===== src/rtl/lbm_phase_sched.sv =====
// lbm_phase_sched: LBM timestep sequencer driving collide, stream and boundary sweeps.
// Optional abort path is built when LBM_SCHED_ABORT_EN is defined.
module lbm_phase_sched #(
  parameter int GRID_W        = 16,
  parameter int GRID_DIM      = GRID_W * GRID_W,
  parameter int ADDRESS_WIDTH = $clog2(GRID_DIM),
  parameter int MEM_LATENCY   = 2,
  parameter int STEP_WIDTH    = 16
) (
  input  logic                     Clk,
  input  logic                     Reset,
  input  logic                     Start,
  input  logic [STEP_WIDTH-1:0]    Num_steps,
  input  logic                     Stall,
`ifdef LBM_SCHED_ABORT_EN
  input  logic                     Abort,
`endif
  output logic [ADDRESS_WIDTH-1:0] address,
  output logic                     addr_valid,
  output logic [1:0]               phase,
  output logic                     bank_sel,
  output logic                     busy,
  output logic                     done,
  output logic [STEP_WIDTH-1:0]    step_count
);

  localparam int XW = $clog2(GRID_W);
  localparam int CW = $clog2(MEM_LATENCY + 1);

  localparam logic [XW-1:0] X_MAX = XW'(GRID_W - 1);
  localparam logic [XW-1:0] X_ONE = XW'(1);
  localparam logic [ADDRESS_WIDTH-1:0] A_LAST = ADDRESS_WIDTH'(GRID_DIM - 1);
  localparam logic [ADDRESS_WIDTH-1:0] A_JUMP = ADDRESS_WIDTH'(GRID_W - 1);
  localparam logic [ADDRESS_WIDTH-1:0] A_ONE  = ADDRESS_WIDTH'(1);
  localparam logic [CW-1:0] C_LOAD = CW'(MEM_LATENCY);
  localparam logic [CW-1:0] C_ONE  = CW'(1);
  localparam logic [STEP_WIDTH-1:0] S_ONE = STEP_WIDTH'(1);

  localparam logic [1:0] PH_IDLE = 2'd0;
  localparam logic [1:0] PH_COL  = 2'd1;
  localparam logic [1:0] PH_STR  = 2'd2;
  localparam logic [1:0] PH_BC   = 2'd3;

  typedef enum logic [2:0] {
    S_IDLE,
    S_COLLIDE,
    S_STREAM,
    S_BC,
    S_DRAIN
  } state_t;

  state_t                   state, state_n;
  logic [XW-1:0]            x, x_n;
  logic [XW-1:0]            y, y_n;
  logic [ADDRESS_WIDTH-1:0] address_n;
  logic [1:0]               phase_n;
  logic                     bank_n;
  logic                     busy_n;
  logic                     done_n;
  logic [STEP_WIDTH-1:0]    step_n;
  logic [STEP_WIDTH-1:0]    step_inc;
  logic [CW-1:0]            cnt, cnt_n;
  logic [STEP_WIDTH-1:0]    target, target_n;
`ifdef LBM_SCHED_ABORT_EN
  logic                     abort_q, abort_n;
`endif

  logic sweep;
  logic last;
  logic edge_row;
  logic jump;
  logic wrap;

  assign sweep = (state == S_COLLIDE) || (state == S_STREAM) ||
                 (state == S_BC);
  assign addr_valid = sweep && !Stall;

  assign last     = (address == A_LAST);
  assign edge_row = (y == '0) || (y == X_MAX);
  // Interior rows of the BC sweep skip straight from the left to the right edge.
  assign jump     = (state == S_BC) && !edge_row && (x == '0);
  assign wrap     = (x == X_MAX);
  assign step_inc = step_count + S_ONE;

  always_comb begin
    state_n   = state;
    x_n       = x;
    y_n       = y;
    address_n = address;
    phase_n   = phase;
    bank_n    = bank_sel;
    busy_n    = busy;
    done_n    = 1'b0;
    step_n    = step_count;
    cnt_n     = cnt;
    target_n  = target;
`ifdef LBM_SCHED_ABORT_EN
    abort_n   = abort_q;
`endif
    unique case (state)
      S_IDLE: begin
        address_n = '0;
        if (Start) begin
          if (Num_steps != '0) begin
            target_n  = Num_steps;
            step_n    = '0;
            x_n       = '0;
            y_n       = '0;
            busy_n    = 1'b1;
            phase_n   = PH_COL;
            state_n   = S_COLLIDE;
          end else begin
            done_n = 1'b1;
          end
        end
      end
      S_COLLIDE, S_STREAM, S_BC: begin
        if (!Stall) begin
          if (last) begin
            state_n = S_DRAIN;
            cnt_n   = C_LOAD;
          end else if (jump) begin
            x_n       = X_MAX;
            address_n = address + A_JUMP;
          end else if (wrap) begin
            x_n       = '0;
            y_n       = y + X_ONE;
            address_n = address + A_ONE;
          end else begin
            x_n       = x + X_ONE;
            address_n = address + A_ONE;
          end
        end
      end
      S_DRAIN: begin
        if (cnt == C_ONE) begin
          x_n       = '0;
          y_n       = '0;
          address_n = '0;
          unique case (phase)
            PH_COL: begin
              state_n = S_STREAM;
              phase_n = PH_STR;
            end
            PH_STR: begin
              state_n = S_BC;
              phase_n = PH_BC;
            end
            default: begin
              bank_n = ~bank_sel;
              step_n = step_inc;
              if (step_inc == target) begin
                state_n = S_IDLE;
                phase_n = PH_IDLE;
                busy_n  = 1'b0;
                done_n  = 1'b1;
              end else begin
                state_n = S_COLLIDE;
                phase_n = PH_COL;
              end
            end
          endcase
`ifdef LBM_SCHED_ABORT_EN
          // An aborted step leaves the bank and step count untouched.
          if (abort_q) begin
            state_n = S_IDLE;
            phase_n = PH_IDLE;
            busy_n  = 1'b0;
            done_n  = 1'b0;
            bank_n  = bank_sel;
            step_n  = step_count;
            abort_n = 1'b0;
          end
`endif
        end else begin
          cnt_n = cnt - C_ONE;
        end
      end
      default: begin
        state_n = S_IDLE;
      end
    endcase
`ifdef LBM_SCHED_ABORT_EN
    if (Abort && (state != S_IDLE)) begin
      state_n   = S_DRAIN;
      cnt_n     = C_LOAD;
      abort_n   = 1'b1;
      x_n       = x;
      y_n       = y;
      address_n = address;
      phase_n   = phase;
      bank_n    = bank_sel;
      step_n    = step_count;
      busy_n    = busy;
      done_n    = 1'b0;
    end
`endif
  end

  always_ff @(posedge Clk or posedge Reset) begin
    if (Reset) begin
      state      <= S_IDLE;
      x          <= '0;
      y          <= '0;
      address    <= '0;
      phase      <= PH_IDLE;
      bank_sel   <= 1'b0;
      busy       <= 1'b0;
      done       <= 1'b0;
      step_count <= '0;
      cnt        <= '0;
      target     <= '0;
`ifdef LBM_SCHED_ABORT_EN
      abort_q    <= 1'b0;
`endif
    end else begin
      state      <= state_n;
      x          <= x_n;
      y          <= y_n;
      address    <= address_n;
      phase      <= phase_n;
      bank_sel   <= bank_n;
      busy       <= busy_n;
      done       <= done_n;
      step_count <= step_n;
      cnt        <= cnt_n;
      target     <= target_n;
`ifdef LBM_SCHED_ABORT_EN
      abort_q    <= abort_n;
`endif
    end
  end

endmodule


===== config.mk =====
export PLATFORM = ihp-sg13g2
export DESIGN_NAME = lbm_phase_sched
export DESIGN_NICKNAME = d
export VERILOG_FILES = /design/src/rtl/lbm_phase_sched.sv
export SDC_FILE = /design/constraint.sdc
export NUM_CORES = 1
export LEC_CHECK = 0
export ABC_AREA = 0
export BUFFER_PORTS_ARGS = -buffer_cell sg13g2_buf_2
export CAP_MARGIN = 20
export CORE_ASPECT_RATIO = 0.8
export CORE_MARGIN = 20
export CORE_UTILIZATION = 64
export CTS_BUF_LIST = sg13g2_buf_8
export DETAILED_ROUTE_END_ITERATION = 7
export PLACE_DENSITY_LB_ADDON = 0.05
export SYNTH_ARGS = -nofsm -noshare
export SYNTH_HDL_FRONTEND = slang
export SYNTH_SLANG_ARGS = --single-unit

===== constraint.sdc =====
create_clock -name Clk -period 2.7 [get_ports Clk]
set_input_delay 0.405 -clock Clk [delete_from_list [all_inputs] [get_ports Clk]]
set_output_delay 0.405 -clock Clk [all_outputs]
set_load 0.01 [all_outputs]

===== ihp-sg13g2_excerpts/config.mk =====
# Some lines of ihp-sg13g2/config.mk
# The design's config.mk overrides what is set with ?=.
export DONT_USE_CELLS += \
sg13g2_lgcp_1 \
sg13g2_sighold \
sg13g2_slgcp_1 \
sg13g2_dfrbp_2
export IO_PLACER_V ?= Metal2
export IO_PLACER_H ?= Metal3
export CORE_MARGIN ?= 17.5
export PLACE_DENSITY ?= 0.65
export MIN_ROUTING_LAYER    ?= Metal2
export MAX_ROUTING_LAYER    ?= Metal5

===== ihp-sg13g2_excerpts/tech.lef =====
# Some lines of ihp-sg13g2/lef/sg13g2_tech.lef
LAYER Metal1
  TYPE ROUTING ;
  DIRECTION HORIZONTAL ;
  PITCH 0.42 ;
  WIDTH 0.16 ;
END Metal1
LAYER Metal2
  TYPE ROUTING ;
  DIRECTION VERTICAL ;
  PITCH 0.48 ;
  WIDTH 0.20 ;
END Metal2
LAYER Metal3
  TYPE ROUTING ;
  DIRECTION HORIZONTAL ;
  PITCH 0.42 ;
  WIDTH 0.20 ;
END Metal3
LAYER Metal4
  TYPE ROUTING ;
  DIRECTION VERTICAL ;
  PITCH 0.48 ;
  WIDTH 0.20 ;
END Metal4
LAYER Metal5
  TYPE ROUTING ;
  DIRECTION HORIZONTAL ;
  PITCH 0.42 ;
  WIDTH 0.20 ;
END Metal5
# Some lines of ihp-sg13g2/lef/sg13g2_stdcell.lef
SITE CoreSite
  CLASS CORE ;
  SIZE 0.48 BY 3.78 ;
END CoreSite

===== ihp-sg13g2_excerpts/setRC.tcl =====
# Some lines of ihp-sg13g2/setRC.tcl
# kohm/um and pF/um, for estimates until the routed wires are extracted.
set_layer_rc -layer Metal2 -resistance 2.53519E-03 -capacitance 1.69121E-04
set_layer_rc -layer Metal3 -resistance 1.54329E-03 -capacitance 1.82832E-04
set_layer_rc -layer Metal4 -resistance 6.31424E-04 -capacitance 1.66454E-04
set_layer_rc -layer Metal5 -resistance 6.84051E-04 -capacitance 8.57431E-05
set_wire_rc -signal -resistance 2.07259E-03 -capacitance 1.73072E-04
set_wire_rc -clock -resistance 2.48603E-03 -capacitance 1.44812E-04

===== ihp-sg13g2_excerpts/cells.lib =====
/* An excerpt, not the whole library; the values are those that the flow read. Cells: for some kinds
   of gate, the type with the most total area after synthesis (run 1). It also covers part of the
   worst setup path after layout (run 1). Delay tables are given for some arcs of that path, cut to
   the rows and columns near its slews and loads. Of an arc's conditions, only those that set its
   delay on the path are kept. The other tables are samples, cut to their first index points. Other
   cells, attributes and tables are omitted. */
/* ihp-sg13g2/lib/sg13g2_stdcell_typ_1p20V_25C.lib */
library (sg13g2_stdcell_typ_1p20V_25C) {
  delay_model : table_lookup;
  capacitive_load_unit (1,pf);
  leakage_power_unit : "1pW";
  time_unit : "1ns";
  voltage_unit : "1V";
  nom_temperature : 25;
  nom_voltage : 1.2;
  operating_conditions (sg13g2_stdcell_typ_1p20V_25C) {
    process : 1;
    temperature : 25;
    voltage : 1.2;
  }
  lu_table_template (TIMING_DELAY_7x7ds1) {
    variable_1 : input_net_transition;
    variable_2 : total_output_net_capacitance;
  }
  power_lut_template (passive_POWER_7x1ds1) {
    variable_1 : input_transition_time;
  }
  cell (sg13g2_a21oi_1) {
    area : 9.072;
    pin (Y) {
      direction : "output";
      function : "!((A1*A2)+B1)";
      timing () {
        related_pin : "A2";
        timing_sense : negative_unate;
        timing_type : combinational;
        cell_fall (TIMING_DELAY_7x7ds1) {
          index_1 ("0.0186, 0.0966, 0.174, 0.3294");
          index_2 ("0.001, 0.0234");
          values ( \
            "0.0437264, 0.138243", \
            "0.0725252, 0.175583", \
            "0.0914559, 0.207923", \
            "0.117786, 0.261257" \
          );
        }
      }
    }
    pin (A1) {
      direction : "input";
      capacitance : 0.00301392;
      rise_capacitance : 0.00298592;
      fall_capacitance : 0.00304192;
    }
    pin (A2) {
      direction : "input";
      capacitance : 0.00304949;
      rise_capacitance : 0.00309582;
      fall_capacitance : 0.00300316;
    }
    pin (B1) {
      direction : "input";
      capacitance : 0.00287829;
      rise_capacitance : 0.0029488;
      fall_capacitance : 0.00280779;
    }
  }
  cell (sg13g2_dfrbpq_1) {
    area : 48.9888;
    cell_leakage_power : 510.516;
    pin (Q) {
      direction : "output";
      function : "IQ";
    }
    pin (CLK) {
      direction : "input";
      capacitance : 0.00276968;
      rise_capacitance : 0.00296935;
      fall_capacitance : 0.00253673;
      internal_power () {
        rise_power (passive_POWER_7x1ds1) {
          index_1 ("0.0186, 0.0966");
          values ( \
            "0.0110468, 0.0106605" \
          );
        }
      }
    }
    pin (D) {
      direction : "input";
      capacitance : 0.00141962;
      rise_capacitance : 0.00140953;
      fall_capacitance : 0.00142972;
    }
    pin (RESET_B) {
      direction : "input";
      capacitance : 0.00508666;
      rise_capacitance : 0.00509659;
      fall_capacitance : 0.00507838;
    }
    ff (IQ,IQN) {
      clear : "RESET_B'";
      clocked_on : "CLK";
      next_state : "D";
    }
  }
  cell (sg13g2_mux2_1) {
    area : 18.144;
    cell_leakage_power : 246.339;
    pin (X) {
      direction : "output";
      function : "(!S*A0)+(S*A1)";
      timing () {
        related_pin : "S";
        timing_sense : negative_unate;
        timing_type : combinational;
        when : "(A0 * !A1)";
        cell_fall (TIMING_DELAY_7x7ds1) {
          index_1 ("0.0186, 0.0966, 0.174, 0.3294");
          index_2 ("0.001, 0.0234");
          values ( \
            "0.138607, 0.204684", \
            "0.171992, 0.237997", \
            "0.193266, 0.259153", \
            "0.223782, 0.289763" \
          );
        }
      }
    }
    pin (A0) {
      direction : "input";
      capacitance : 0.00278055;
      rise_capacitance : 0.00282301;
      fall_capacitance : 0.00273808;
    }
    pin (A1) {
      direction : "input";
      capacitance : 0.00288461;
      rise_capacitance : 0.0029269;
      fall_capacitance : 0.00284232;
    }
    pin (S) {
      direction : "input";
      capacitance : 0.00505031;
      rise_capacitance : 0.00509659;
      fall_capacitance : 0.00500403;
    }
  }
  cell (sg13g2_nand2_1) {
    area : 7.2576;
    cell_leakage_power : 81.2456;
    pin (Y) {
      direction : "output";
      function : "!(A*B)";
    }
    pin (A) {
      direction : "input";
      capacitance : 0.00288593;
      rise_capacitance : 0.00292764;
      fall_capacitance : 0.00284422;
    }
    pin (B) {
      direction : "input";
      capacitance : 0.00297812;
      rise_capacitance : 0.00309603;
      fall_capacitance : 0.0028602;
    }
  }
  cell (sg13g2_nand4_1) {
    area : 10.8864;
    pin (Y) {
      direction : "output";
      function : "!(A*B*C*D)";
      timing () {
        related_pin : "A";
        timing_sense : negative_unate;
        timing_type : combinational;
        cell_fall (TIMING_DELAY_7x7ds1) {
          index_1 ("0.174, 0.3294");
          index_2 ("0.0234, 0.039, 0.0648");
          values ( \
            "0.302745, 0.426483, 0.629321", \
            "0.362824, 0.492718, 0.69756" \
          );
        }
      }
    }
    pin (A) {
      direction : "input";
      capacitance : 0.00287103;
      rise_capacitance : 0.00290247;
      fall_capacitance : 0.00283958;
    }
    pin (B) {
      direction : "input";
      capacitance : 0.00301034;
      rise_capacitance : 0.00310698;
      fall_capacitance : 0.00291369;
    }
    pin (C) {
      direction : "input";
      capacitance : 0.00302907;
      rise_capacitance : 0.00313842;
      fall_capacitance : 0.00291972;
    }
    pin (D) {
      direction : "input";
      capacitance : 0.00299934;
      rise_capacitance : 0.00312127;
      fall_capacitance : 0.00287742;
    }
  }
  cell (sg13g2_nor2_1) {
    area : 7.2576;
    pin (Y) {
      direction : "output";
      function : "!(A+B)";
      timing () {
        related_pin : "B";
        timing_sense : negative_unate;
        timing_type : combinational;
        cell_rise (TIMING_DELAY_7x7ds1) {
          index_1 ("0.3294, 0.6408");
          index_2 ("0.001, 0.0234");
          values ( \
            "0.0875366, 0.294866", \
            "0.110238, 0.382659" \
          );
        }
      }
    }
    pin (A) {
      direction : "input";
      capacitance : 0.00304068;
      rise_capacitance : 0.00301218;
      fall_capacitance : 0.00306918;
    }
    pin (B) {
      direction : "input";
      capacitance : 0.00291906;
      rise_capacitance : 0.00299277;
      fall_capacitance : 0.00284534;
    }
  }
  cell (sg13g2_o21ai_1) {
    area : 9.072;
    cell_leakage_power : 126.64;
    pin (Y) {
      direction : "output";
      function : "!((A1+A2)*B1)";
    }
    pin (A1) {
      direction : "input";
      capacitance : 0.00337155;
      rise_capacitance : 0.00346418;
      fall_capacitance : 0.00327892;
    }
    pin (A2) {
      direction : "input";
      capacitance : 0.0033406;
      rise_capacitance : 0.00352754;
      fall_capacitance : 0.00315366;
    }
    pin (B1) {
      direction : "input";
      capacitance : 0.00320963;
      rise_capacitance : 0.00329962;
      fall_capacitance : 0.00311964;
    }
  }
}

Word-level counts from Yosys, hierarchy flattened:

Index checks and enable logic that the tools add are counted.

* register bits: 58
* logic and storage cells: 121

* add/subtract/negate cells: 6
* equal/unequal tests: 22
* muxes and demuxes: 53
* bitwise logic cells: 2
* reduce and logical (&&, ||, !) cells: 27

Operator list (number)
* 16-bit two-way mux: 4
* 4-bit two-way mux: 11
* 8-bit two-way mux: 4
* 16-bit one-hot mux with 2 select lines: 1
* 4-bit one-hot mux with 3 select lines: 2
* 8-bit one-hot mux with 3 select lines: 1
* 2-bit != test (second input constant): 11
* 16-bit by 1-bit adder with 16-bit output (second input constant): 1
* 16-bit equality test: 1
* 2-bit one-hot mux with 2 select lines: 4
* 16-bit nonzero test: 1
* 3-bit two-way mux: 5
* 1-bit two-way mux: 12
* 2-bit two-way mux: 6
* 4-bit AND reduction: 3
* 6-bit AND reduction: 2
* 5-bit AND reduction: 2
* 3-bit one-hot mux with 3 select lines: 1
* 4-bit by 1-bit adder with 4-bit output (second input constant): 2
* 8-bit by 1-bit adder with 8-bit output (second input constant): 1
* 8-bit by 4-bit adder with 8-bit output (second input constant): 1
* 4-bit equality test (second input constant): 2
* 8-bit equality test (second input constant): 1
* 4-bit zero test: 2
* 18 further kinds: 29

Depth between registers and ports, before layout:

Gate-level depths: netlist (run 1).

* depth in word-level cells: 9
* depth in mapped cells: 10
* depth with buffers taken out: 6

Worst setup path before layout (run 1):

No wires, ideal clock.

* kind: in2reg
* from: input Num_steps[15]
* to: register step_count[13]
* library setup time: 0.129 ns
* arrival time: 1.327 ns
* required time: 2.571 ns
* slack: 1.245 ns
* cell stages on the path: 9
* path through: nor4_1 -> and4_1 -> o21ai_1 -> buf_2 -> o21ai_1 -> buf_4 -> buf_2 -> o21ai_1 -> o21ai_1

* word-level cells in the longest chain between the ends: 3

RTL lines
* start, declared: RTL line 13 `input logic [STEP_WIDTH-1:0] Num_steps,`
* 16-bit nonzero test: RTL line 104 `if (Num_steps != '0) begin`
* 2-bit != test (no source line)
* 5-bit AND reduction (no source line)
* end signal, assigned: RTL line 225 `step_count <= step_n;`
* end, declared: RTL line 24 `output logic [STEP_WIDTH-1:0] step_count`

No other way between the ends.
A chain may end at the register's enable or synchronous reset.

Final worst setup path (run 1):

* from: register step_count[2]
* to: register state[0]

* word-level cells in the longest chain between the ends: 6

RTL lines
* 16-bit by 1-bit adder with 16-bit output: RTL line 83 `assign step_inc = step_count + S_ONE;`
* 16-bit equality test: RTL line 152 `if (step_inc == target) begin`
* 1-bit two-way mux: RTL line 152
* 2-bit one-hot mux with 2 select lines: RTL line 140 `unique case (phase)`
* 3-bit two-way mux: RTL line 136 `if (cnt == C_ONE) begin`
* 3-bit one-hot mux with 3 select lines: RTL line 100 `unique case (state)`
* end signal, assigned: RTL line 217 `state <= state_n;`
* end, declared: RTL line 52 `state_t state, state_n;`

No other way between the ends. The select of a mux whose other input is x is not followed.

The excerpt's cells in the synthesized netlist (run 1):

Cells by type
* dfrbpq_1: number 58, area 2841.4 µm²
* mux2_1: number 30, area 544.3 µm²
* o21ai_1: number 56, area 508.0 µm²
* nand2_1: number 30, area 217.7 µm²
* nor2_1: number 29, area 210.5 µm²
* a21oi_1: number 18, area 163.3 µm²
* nand4_1: number 10, area 108.9 µm²
* other types (26): number 182, area 1910.3 µm²
* total: number 413, area 6504.4 µm²

Worst setup path after layout (run 1), arc by arc:

With extracted wires. A load is pins plus wire; the timer also models wire resistance, so a delay can differ from the table's value at that load.

* kind: reg2reg
* launch clock arrival: 0.2237 ns

Arcs
* dfrbpq_1: arc CLK to Q, edges rise to rise, wire delay to the input 0.0000 ns, slew at the input 0.0269 ns, load 0.0448 pF, arc delay 0.2847 ns, arrival at the output 0.5084 ns
* nand4_1: arc A to Y, edges rise to fall, wire delay to the input 0.0009 ns, slew at the input 0.1865 ns, load 0.0335 pF, arc delay 0.3876 ns, arrival at the output 0.8969 ns
* nor2_1: arc B to Y, edges fall to rise, wire delay to the input 0.0005 ns, slew at the input 0.3922 ns, load 0.0125 pF, arc delay 0.2048 ns, arrival at the output 1.1023 ns
* buf_1: arc A to X, edges rise to rise, wire delay to the input 0.0001 ns, slew at the input 0.1771 ns, load 0.0386 pF, arc delay 0.2132 ns, arrival at the output 1.3155 ns
* mux2_1: arc S to X, edges rise to fall, wire delay to the input 0.0011 ns, slew at the input 0.1629 ns, load 0.0044 pF, arc delay 0.2001 ns, arrival at the output 1.5168 ns
* a21o_1: arc A2 to X, edges fall to fall, wire delay to the input 0.0000 ns, slew at the input 0.0389 ns, load 0.0163 pF, arc delay 0.1527 ns, arrival at the output 1.6695 ns
* nor4_1: arc C to Y, edges fall to rise, wire delay to the input 0.0001 ns, slew at the input 0.0661 ns, load 0.0053 pF, arc delay 0.1641 ns, arrival at the output 1.8338 ns
* a21oi_1: arc A2 to Y, edges rise to fall, wire delay to the input 0.0001 ns, slew at the input 0.1545 ns, load 0.0028 pF, arc delay 0.0957 ns, arrival at the output 1.9295 ns

* arrival time: 1.9296 ns
* required time: 2.7918 ns
* slack: 0.8622 ns

==> flow_summary.ini, run 1 <==
[setup_path]
cp.arrival_ns = 1.93
cp-end-kind = flip-flop
cp_num_buf_inv = 1
crit_family = simple AND/OR/NAND/NOR gates
required_ns = 2.79
cp_cell_sequence = nand4_1, nor2_1, buf_1, mux2_1, a21o_1, nor4_1, a21oi_1
criticalPathCategory = flip-flop to flip-flop
crit_path_max_fanout = 8
cpMaxStageDelayCell = nand4_1
crit_path_start_kind = flip-flop
slowest_delay_ns = 0.39

[sta]
period_needed_ns = 1.84
slew_violations = 0
max_freq_ghz = 0.544
rsz0062_at_grt = no
final.period_utilization_pct = 68.1
worst_pin_slew_ns = 0.392
fin_setup_tns_ns = 0
finalHoldViolCount = 0
relSlewSlack_pct = 84.4
skew_ns = 0.00448
drv_fanout = 1
setup_viol = 0
worst_slack_ns = 0.862

[routing]
avgRoutedWirePerCell_um = 26.1
num_vias = 3119
dr.pass1.iters = 4
routed_wl_um = 12600
drtAntennaViolNets = 0
drt-initial-drc-count = 204
wl_metal2_um = 5850
avgViaCountPerCell = 6.48
drc_errors = 0
route.metal3.wl_um = 6280
wl_metal4_um = 442

[synthesis]
seq_area_frac_synth_pct = 43.7
yosysUniqueCellTypes = 33
synth_area_leaders = dfrbpq_1 44%, mux2_1 8.4%, o21ai_1 7.8%, nand2_1 3.3%, nor2_1 3.2%
synth_seq_cells = 58
yosysWarningCount = 1
synth_most_common_cell = dfrbpq_1
synthFlopType = dfrbpq_1
avgSynthCellArea_um2 = 15.7
synth_top_area_share_pct = 43.7
synth.cell_area_um2 = 6500
synth_common_cells = 58 x dfrbpq_1, 56 x o21ai_1, 30 x mux2_1, 30 x nand2_1, 29 x nor2_1
yosysTopAreaCell = dfrbpq_1
synthCells = 413
synth.net_count = 433

[floorplan]
start_util_pct = 66.6
nWellTaps = 0
fp.dieW_um = 153
rows = 23
die_h_um = 130
core_um2 = 9770
ios = 50
design.die.area_um2 = 19900

[status]
status = finished with violations
violations = max-fanout violations

[cells_and_area]
area_delta_synth_final_pct = 11.7
layout-drive-gt1-share_pct = 15.2
nFillCells = 443
final_nets = 497
fin_util_pct = 74.4
num_antenna_cells = 0

[placed_design]
gp_congestion = 0.516
hpwl_um = 9820
portBuffers = 49
dpl_worst_slack_ns = 0.871

[power_and_ir_drop]
powerDensity_nw_per_um2 = 291
p_seq_share_pct = 58.2
p_comb_share_pct = 7.9
sw_frac_of_total_pct = 18.0
leakage_nw = 202
power_w = 0.00212
p_int_w = 0.00174
max-vdd-ir-drop_v = 0.00581
power.switching_w = 0.000382
clkPwrFrac_pct = 33.9

[clock_network]
htreeDepth = 4
cts_tree = done
path_clk_slew_ns = 0.03
clock_latency_ns = 0.22
cts_hold_buf = 0
cts_resized = 0
cts.sink_count = 58
clk_path_buf_depth = 2
postCtsSetupBuffers = 0
root_buffer = buf_8
cts_made_buffers = 17

[global_routing]
grt_pass1_wl_um = 20300
grt_pass1_vias = 3195
grt_antenna_before_repair = 0
grt_overflow = 0
grt_max_degree = 17
grt_use_total_pct = 8.82

[hold_path]
hold_class = flip-flop to flip-flop

[flow_run]
drv_cap = 0
[through the flow]
stage	cell area [um^2]	cells	hold slack [ns]
global route	7270	481	0.309
global placement	6830	458	0.269
detailed placement	6830	458	0.274
CTS	7270	481	0.280
finish	7270	481	0.276
floorplan	6500	413	0.268
[final timing paths]
| path | from | to | slack [ns] | cells past startpoint |
|---|---|---|---|---|
| setup / recovery | step_count[2]$_DFFE_PP0P_ | state[0]$_DFFE_PP0P_ | 0.86 | 7 |
| setup reg to reg | step_count[2]$_DFFE_PP0P_ | state[0]$_DFFE_PP0P_ | 0.86 | 7 |
| hold / removal | bank_sel$_DFFE_PP0P_ | bank_sel$_DFFE_PP0P_ | 0.28 | 1 |
| min in group asynchronous | Reset | address[6]$_DFFE_PP0P_ | 0.51 | 2 |
| hold reg to reg | bank_sel$_DFFE_PP0P_ | bank_sel$_DFFE_PP0P_ | 0.28 | 1 |
| max in group asynchronous | Reset | step_count[11]$_DFFE_PP0P_ | 1.47 | 5 |
[power groups by stage]
stage	combinational (W)	sequential (W)	clock, W
floorplan	0.000133	0.00122	0
global placement	0.000161	0.00124	0
detailed placement	0.000167	0.00124	0
CTS	0.000168	0.00123	0.000728
global route	0.000183	0.00124	0.000760
finish	0.000168	0.00123	0.000718
[cell families after synthesis]
kind of cell | share of synthesized area (%)
XOR/XNOR | 2.45
buffers and inverters | 6.47
AO/OA/AOI/OAI | 14.7
multiplexers | 8.68
AND/OR/NAND/NOR | 24.0
flip-flops | 43.7
[state kept, by name, summed over array words and instances, names as in the netlist]
name / cells
busy: 1
state: 3
y: 4
done: 1
bank_sel: 1
step_count: 16
x: 4
cnt: 2
phase: 2
address: 8
target: 16
[cell usage in the layout (no fill, tap or decap)]
cell type and count:
inv_1 25, xnor2_1 6, or4_1 1, nand3b_1 4, or2_1 5, a221oi_1 2
or3_1 2, and2_1 14, buf_8 17, nor2_2 1, a21o_1 15, a22oi_1 6
nand2b_1 11, and4_1 7, nor4_1 9, buf_1 28, and3_1 5, dfrbpq_1 58
nand3_1 19, nor2_1 29, xor2_1 5, buf_2 49, a21oi_1 18, nand2_1 30
nor2b_1 6, mux2_1 30, nor4_2 3, o21ai_1 56, mux2_2 1, nand4_1 10
nor3_1 7, nor3_2 2
[cell type report]
class / instances / area (um^2) / share of cell area (%)
clock buffer: 17 / 401 / 5.52
timing repair buffer: 77 / 648 / 8.91
multi-input combinational: 304 / 3240 / 44.6
sequential: 58 / 2840 / 39.1
inverter: 19 / 103 / 1.42
clock inverter: 6 / 32.7 / 0.449
[per-layer routing]
layer,global-route usage (%),vias to the layer above,share of wire [%]
Metal5,0,-,0
Metal1,-,1627,-
Metal4,0,0,3.5
Metal3,15.5,78,50
Metal2,20.3,1414,47
No activity file was read; power rests on OpenSTA's default activity.
==> inputs of run 2 (changes only) <==
Settings changed: ABC_AREA 0 to 1, CORE_UTILIZATION 64 to 53.
Clock period 2.7 ns to 1.5 ns, I/O delays scaled along.
==> run 2 against run 1 <==
The flow finishes with violations (max-fanout violations, negative setup slack). Utilization increased by 3.6 points. Cell area increased by 7.0%. Routed wire length decreased by 4.3%. Non-clock buffer count increased by 102.
==> flow_summary.ini, run 2 <==
[status]
status = finished with violations
violations = max-fanout violations, negative setup slack

[routing]
avgRoutedWirePerCell_um = 20.5
routed_wl_um = 12000
avgViaCountPerCell = 5.37
drc_errors = 0
num_vias = 3159
drtAntennaViolNets = 0
drt-initial-drc-count = 192
dr.pass1.iters = 4

[clock_network]
path_clk_slew_ns = 0.03
htreeDepth = 4
cts_hold_buf = 0
cts_tree = done
clock_latency_ns = 0.23
root_buffer = buf_8
cts_made_buffers = 17
clk_path_buf_depth = 2
cts.sink_count = 58

[global_routing]
grt_overflow = 0
grt_pass1_wl_um = 19000
grt_max_degree = 17
grt_antenna_before_repair = 0
grt_use_total_pct = 8.11
grt_pass1_vias = 3240

[cells_and_area]
layout_commonest_cell = buf_1
top_regs = step_count: 16 flops, target: 16 flops, address: 8 flops
layout_common_cells = 105 x buf_1, 72 x nand2_1, 64 x buf_2
area_delta_synth_final_pct = 38.1
fin_util_pct = 78.0
multi_input_comb_area_um2 = 2600
nFillCells = 432
regArea_um2 = 2840
final_nets = 596
layout-drive-gt1-share_pct = 22.1
num_antenna_cells = 0

[setup_path]
cp-end-kind = flip-flop
crit_path_start_kind = flip-flop
crit_path_max_fanout = 6
criticalPathCategory = flip-flop to flip-flop
ff2ff_setup_slack_ns = -0.30
r2r-start = step_count[0]$_DFFE_PP0P_
r2r_cells = 20
cp.arrival_ns = 1.91
required_ns = 1.61
reg2reg_to = phase[0]$_DFFE_PP0P_
crit_path_start = step_count[0]$_DFFE_PP0P_

[floorplan]
ios = 50
fp.dieW_um = 155
rows = 23
start_util_pct = 56.5
nWellTaps = 0
die_h_um = 132
design.die.area_um2 = 20500
core_um2 = 9970

[power_and_ir_drop]
leakage_nw = 193
p_int_w = 0.00442
p_seq_share_pct = 48.0
p_comb_share_pct = 30.0
powerDensity_nw_per_um2 = 776
power.switching_w = 0.00162
max-vdd-ir-drop_v = 0.0136
sw_frac_of_total_pct = 26.9
clkPwrFrac_pct = 22.0

[synthesis]
synth_top_area_share_pct = 50.5
synth.cell_area_um2 = 5630
synth_area_leaders = dfrbpq_1 50%, nand2_1 11%, o21ai_1 6.3%, inv_1 4.9%, nor2_1 4.3%
yosysTopAreaCell = dfrbpq_1
seq_area_frac_synth_pct = 50.5
synth_seq_cells = 58
avgSynthCellArea_um2 = 14.7
synthFlopType = dfrbpq_1
yosysUniqueCellTypes = 22
synth_common_cells = 87 x nand2_1, 58 x dfrbpq_1, 51 x inv_1
synth.net_count = 402
synthCells = 382
yosysWarningCount = 1
synth_most_common_cell = nand2_1

[hold_path]
whs_path_depth = 3
hp-start = Num_steps[2]
min_to = target[2]$_DFFE_PP0P_
hold_class = input port to flip-flop

[sta]
setup_viol = 9
period_needed_ns = 1.80
worst_pin_slew_ns = 0.218
drv_fanout = 1
final.period_utilization_pct = 120
skew_ns = 0.0122
relSlewSlack_pct = 91.3
slew_violations = 0
finalHoldViolCount = 0
rsz0062_at_grt = yes
hold_ws_ns = 0.201
worst_slack_ns = -0.299
max_freq_ghz = 0.556

[placed_design]
portBuffers = 49
gp_congestion = 0.506
hpwl_um = 9060
dpl_worst_slack_ns = -0.343

[flow_run]
drv_cap = 0
-- run 2: cell count changes in the layout (fill, tap and decap cells not counted), sizes merged, moves of 6 or more --
cell | previous run | this run
mux2 | 31 | 11
inv | 25 | 65
and4 | 7 | 0
buf | 94 | 196
nor4 | 12 | 6
a21o | 15 | 0
o21ai | 56 | 39
nand2 | 30 | 89
and2 | 14 | 1
-- run 2: power groups by stage --
stage	registers, W	logic, W	clock network [W]
after floorplan	0.00292	0.000962	0
after detailed placement	0.00291	0.00167	0
after global routing	0.00293	0.00201	0.00141
after CTS	0.00290	0.00174	0.00135
after global placement	0.00291	0.00162	0
final	0.00290	0.00181	0.00133
-- run 2: repair_timing --
item | 4_1_cts | 5_1_grt
setup buffers | 22 | 17
pin swaps | 14 | 17
gates cloned | 0 | 0
resized for setup | 12 | 24
setup endpoints to repair | 8 | 31
-- run 2: final cells by class --
| type | count | area share [%] |
|---|---|---|
| clock buffers | 17 | 5.15 |
| clock inverters | 14 | 0.979 |
| inverters | 51 | 3.68 |
| multi-input cells | 269 | 33.4 |
| flip-flops and latches | 58 | 36.6 |
| repair buffers | 179 | 20.2 |
-- run 2: cells by family after synthesis --
family | share of synthesized area (%)
xor gates and xnor gates | 4.64
muxes | 3.54
and+or+nand+nor | 26.4
DFF | 50.5
AOI/OAI and AO/OA | 9.54
buffers and inverters | 5.44
-- run 2: worst max-delay path, cell delays in order (launching register included) --
cell and delay, ns:
dfrbpq_2 0.19, buf_4 0.11, nand4_1 0.18, nand2_1 0.10, nand2b_1 0.07, nand2_1 0.04, nand2_1 0.06, nor2_1 0.07
nand2_1 0.07, nor2_2 0.06, nand2_1 0.06, nor2_1 0.07, nand2_1 0.07, nor2_2 0.06, nand3_1 0.10, nor2b_2 0.06
nand3_1 0.13, nand2_1 0.07, nand2_2 0.06, nand2_2 0.04, nand2_1 0.04
-- run 2: metal layers --
layer | routed length [um] | track usage, %
Metal4 | 362 | 0.0895
Metal5 | 0 | 0
Metal2 | 6400 | 20.0
Metal3 | 5270 | 13.2
-- run 2: worst max path at each step --
stage | end | slack (ns)
finish | phase[0]$_DFFE_PP0P_ | -0.30
global route | phase[0]$_DFFE_PP0P_ | -0.47
CTS | phase[0]$_DFFE_PP0P_ | -0.27
detailed placement | phase[0]$_DFFE_PP0P_ | -0.34
global placement | phase[0]$_DFFE_PP0P_ | -0.25
floorplan | phase[0]$_DFFE_PP0P_ | -0.36
-- run 2: through the flow --
step	instances	total power (W)	instance area, um^2	TNS [ns]
floorplan	382	0.00388	5650	-1.42
global placement	533	0.00453	6990	-2.66
finish	588	0.00604	7780	-1.50
detailed placement	534	0.00459	6990	-3.68
global route	588	0.00636	7780	-3.32
CTS	587	0.00599	7670	-1.42
==> inputs of run 3 (changes only) <==
Settings changed: CORE_UTILIZATION 53 to 52, CTS_BUF_LIST sg13g2_buf_8 to not set.
==> run 3 against run 2 <==
The run still ends with max-fanout violations, negative setup slack unresolved. Power down 2.0%. Combinational power down 4%. Cell count down 1.5%. Cell area down 2.2%. Fmax down 3.1%. Critical path depth down 4. Via count up 1.9%. Sequential power about the same. Register-to-register slack worse by 0.06 ns. First-iteration DRC count down 11%. Critical path type unchanged.
==> flow_summary.ini, run 3 (synthesized netlist as in run 2, its figures left out) <==
[status]
status = finished with violations
violations = max-fanout violations, negative setup slack

[power_and_ir_drop]
max-vdd-ir-drop_v = 0.0124
powerDensity_nw_per_um2 = 778
leakage_nw = 203

[setup_path]
criticalPathCategory = flip-flop to flip-flop
crit_path_start = step_count[0]$_DFFE_PP0P_
endpoint = phase[0]$_DFFE_PP0P_
ff2ff_setup_slack_ns = -0.36
cp-end-kind = flip-flop
r2r-start = step_count[0]$_DFFE_PP0P_
cp.arrival_ns = 2.07
r2r_cells = 16
crit_path_start_kind = flip-flop
crit_path_max_fanout = 3
required_ns = 1.72
reg2reg_to = phase[0]$_DFFE_PP0P_

[routing]
drc_errors = 0
drt-initial-drc-count = 171
routed_wl_um = 12300
num_vias = 3219
avgViaCountPerCell = 5.56
avgRoutedWirePerCell_um = 21.2
dr.pass1.iters = 4
drtAntennaViolNets = 0

[clock_network]
clock_latency_ns = 0.33
cts_made_buffers = 17
cts_tree = done
path_clk_slew_ns = 0.03
root_buffer = buf_4
clk_path_buf_depth = 2
cts.sink_count = 58
htreeDepth = 4

[placed_design]
portBuffers = 49
hpwl_um = 9180
dpl_worst_slack_ns = -0.377
gp_congestion = 0.500
dp_cells = 532

[sta]
slew_violations = 0
relSlewSlack_pct = 90.6
setup_viol = 12
worst_pin_slew_ns = 0.236
final.period_utilization_pct = 124
rsz0062_at_grt = yes
worst_slack_ns = -0.356
finalHoldViolCount = 0
drv_fanout = 1
hold_ws_ns = 0.0987
period_needed_ns = 1.86
max_freq_ghz = 0.539
skew_ns = 0.00325

[cells_and_area]
layout_commonest_cell = buf_1
area_delta_synth_final_pct = 35.1
layout-drive-gt1-share_pct = 22.6
nFillCells = 466
final_nets = 595
fin_util_pct = 75.4
top_regs = step_count: 16 flops, target: 16 flops, address: 8 flops
layout_common_cells = 101 x buf_1, 73 x nand2_1, 73 x buf_2
fin_cells = 579
num_antenna_cells = 0

[global_routing]
grt_use_total_pct = 7.95
grt_pass1_wl_um = 18900
grt_pass1_vias = 3148
grt_overflow = 0
grt_max_degree = 17
grt_antenna_before_repair = 0

[floorplan]
nWellTaps = 0
fp.dieW_um = 156
start_util_pct = 55.8
rows = 23
core_um2 = 10100
design.die.area_um2 = 20800
ios = 50
die_h_um = 133

[flow_run]
drv_cap = 0

[hold_path]
hold_class = input port to flip-flop
==> run 3: changes by cell type in the layout (fill, tap and decap cells not counted), moves of 4 or more <==
cell / before / now
inv_1: 60 / 53
buf_2: 64 / 73
buf_1: 105 / 101
buf_8: 26 / 18
==> run 3: worst max-delay path, stage by stage (launching register included) <==
cell      delay [ns]
dfrbpq_2        0.20
nand3_1         0.12
nor3_2          0.12
nand4_1         0.17
nor3_2          0.14
nand3_1         0.14
buf_2           0.13
nor2_2          0.07
nand2_2         0.05
nand2_2         0.04
xnor2_1         0.10
nor2b_2         0.12
nand3_1         0.12
nand2_1         0.08
nand2_2         0.05
nand2_2         0.04
nand2_2         0.04
==> run 3: repair_timing <==
action                     4_1_cts  5_1_grt
setup buffers                   11       24
setup endpoints to repair        9       39
cloned                           0        0
hold buffers                     0        0
pin swaps                        4       25
resized for setup                7       35
==> run 3: power by group <==
group / switching [W] / internal, W / total [W]
clock: 0.000451 / 0.000814 / 0.00127
combinational: 0.000960 / 0.000783 / 0.00174
sequential: 0.000185 / 0.00273 / 0.00291
==> run 3: how the worst min path moves through the flow <==
stage                     cells past startpoint                     to            startpoint  slack [ns]
final                                         2  target[8]$_DFFE_PP0P_          Num_steps[8]         0.1
after CTS                                     2  target[8]$_DFFE_PP0P_          Num_steps[8]        0.09
after detailed placement                      1   bank_sel$_DFFE_PP0P_  bank_sel$_DFFE_PP0P_        0.27
after global placement                        1   bank_sel$_DFFE_PP0P_  bank_sel$_DFFE_PP0P_        0.27
after global routing                          2  target[8]$_DFFE_PP0P_          Num_steps[8]        0.07
after floorplan                               1       y[0]$_DFFE_PP0P_      y[0]$_DFFE_PP0P_        0.27
==> run 3: through the flow <==
stage	total power, W	setup TNS (ns)	instance area [um^2]
2_1_floorplan	0.00388	-1.42	5650
3_3_place_gp	0.00445	-2.33	6870
3_5_place_dp	0.00452	-2.90	6870
4_1_cts	0.00582	-1.18	7400
5_1_grt	0.00622	-4.27	7610
6_report	0.00592	-2.21	7610
==> run 3: area by class of cell <==
class | count | area (um^2) | share of cell area (%)
Sequential cell | 58 | 2850 | 37.4
Multi-Input combinational cell | 269 | 2580 | 33.9
Timing Repair Buffer | 178 | 1470 | 19.3
Clock buffer | 17 | 392 | 5.15
Inverter | 51 | 285 | 3.74
Clock inverter | 6 | 32.7 | 0.429
==> run 3: metal layers <==
metal	vias up	track usage [%]	routed length (um)
Metal1	1676	-	-
Metal2	1463	19.5	6590
Metal3	80	13.0	5370
Metal4	0	0	339
Metal5	-	0	0
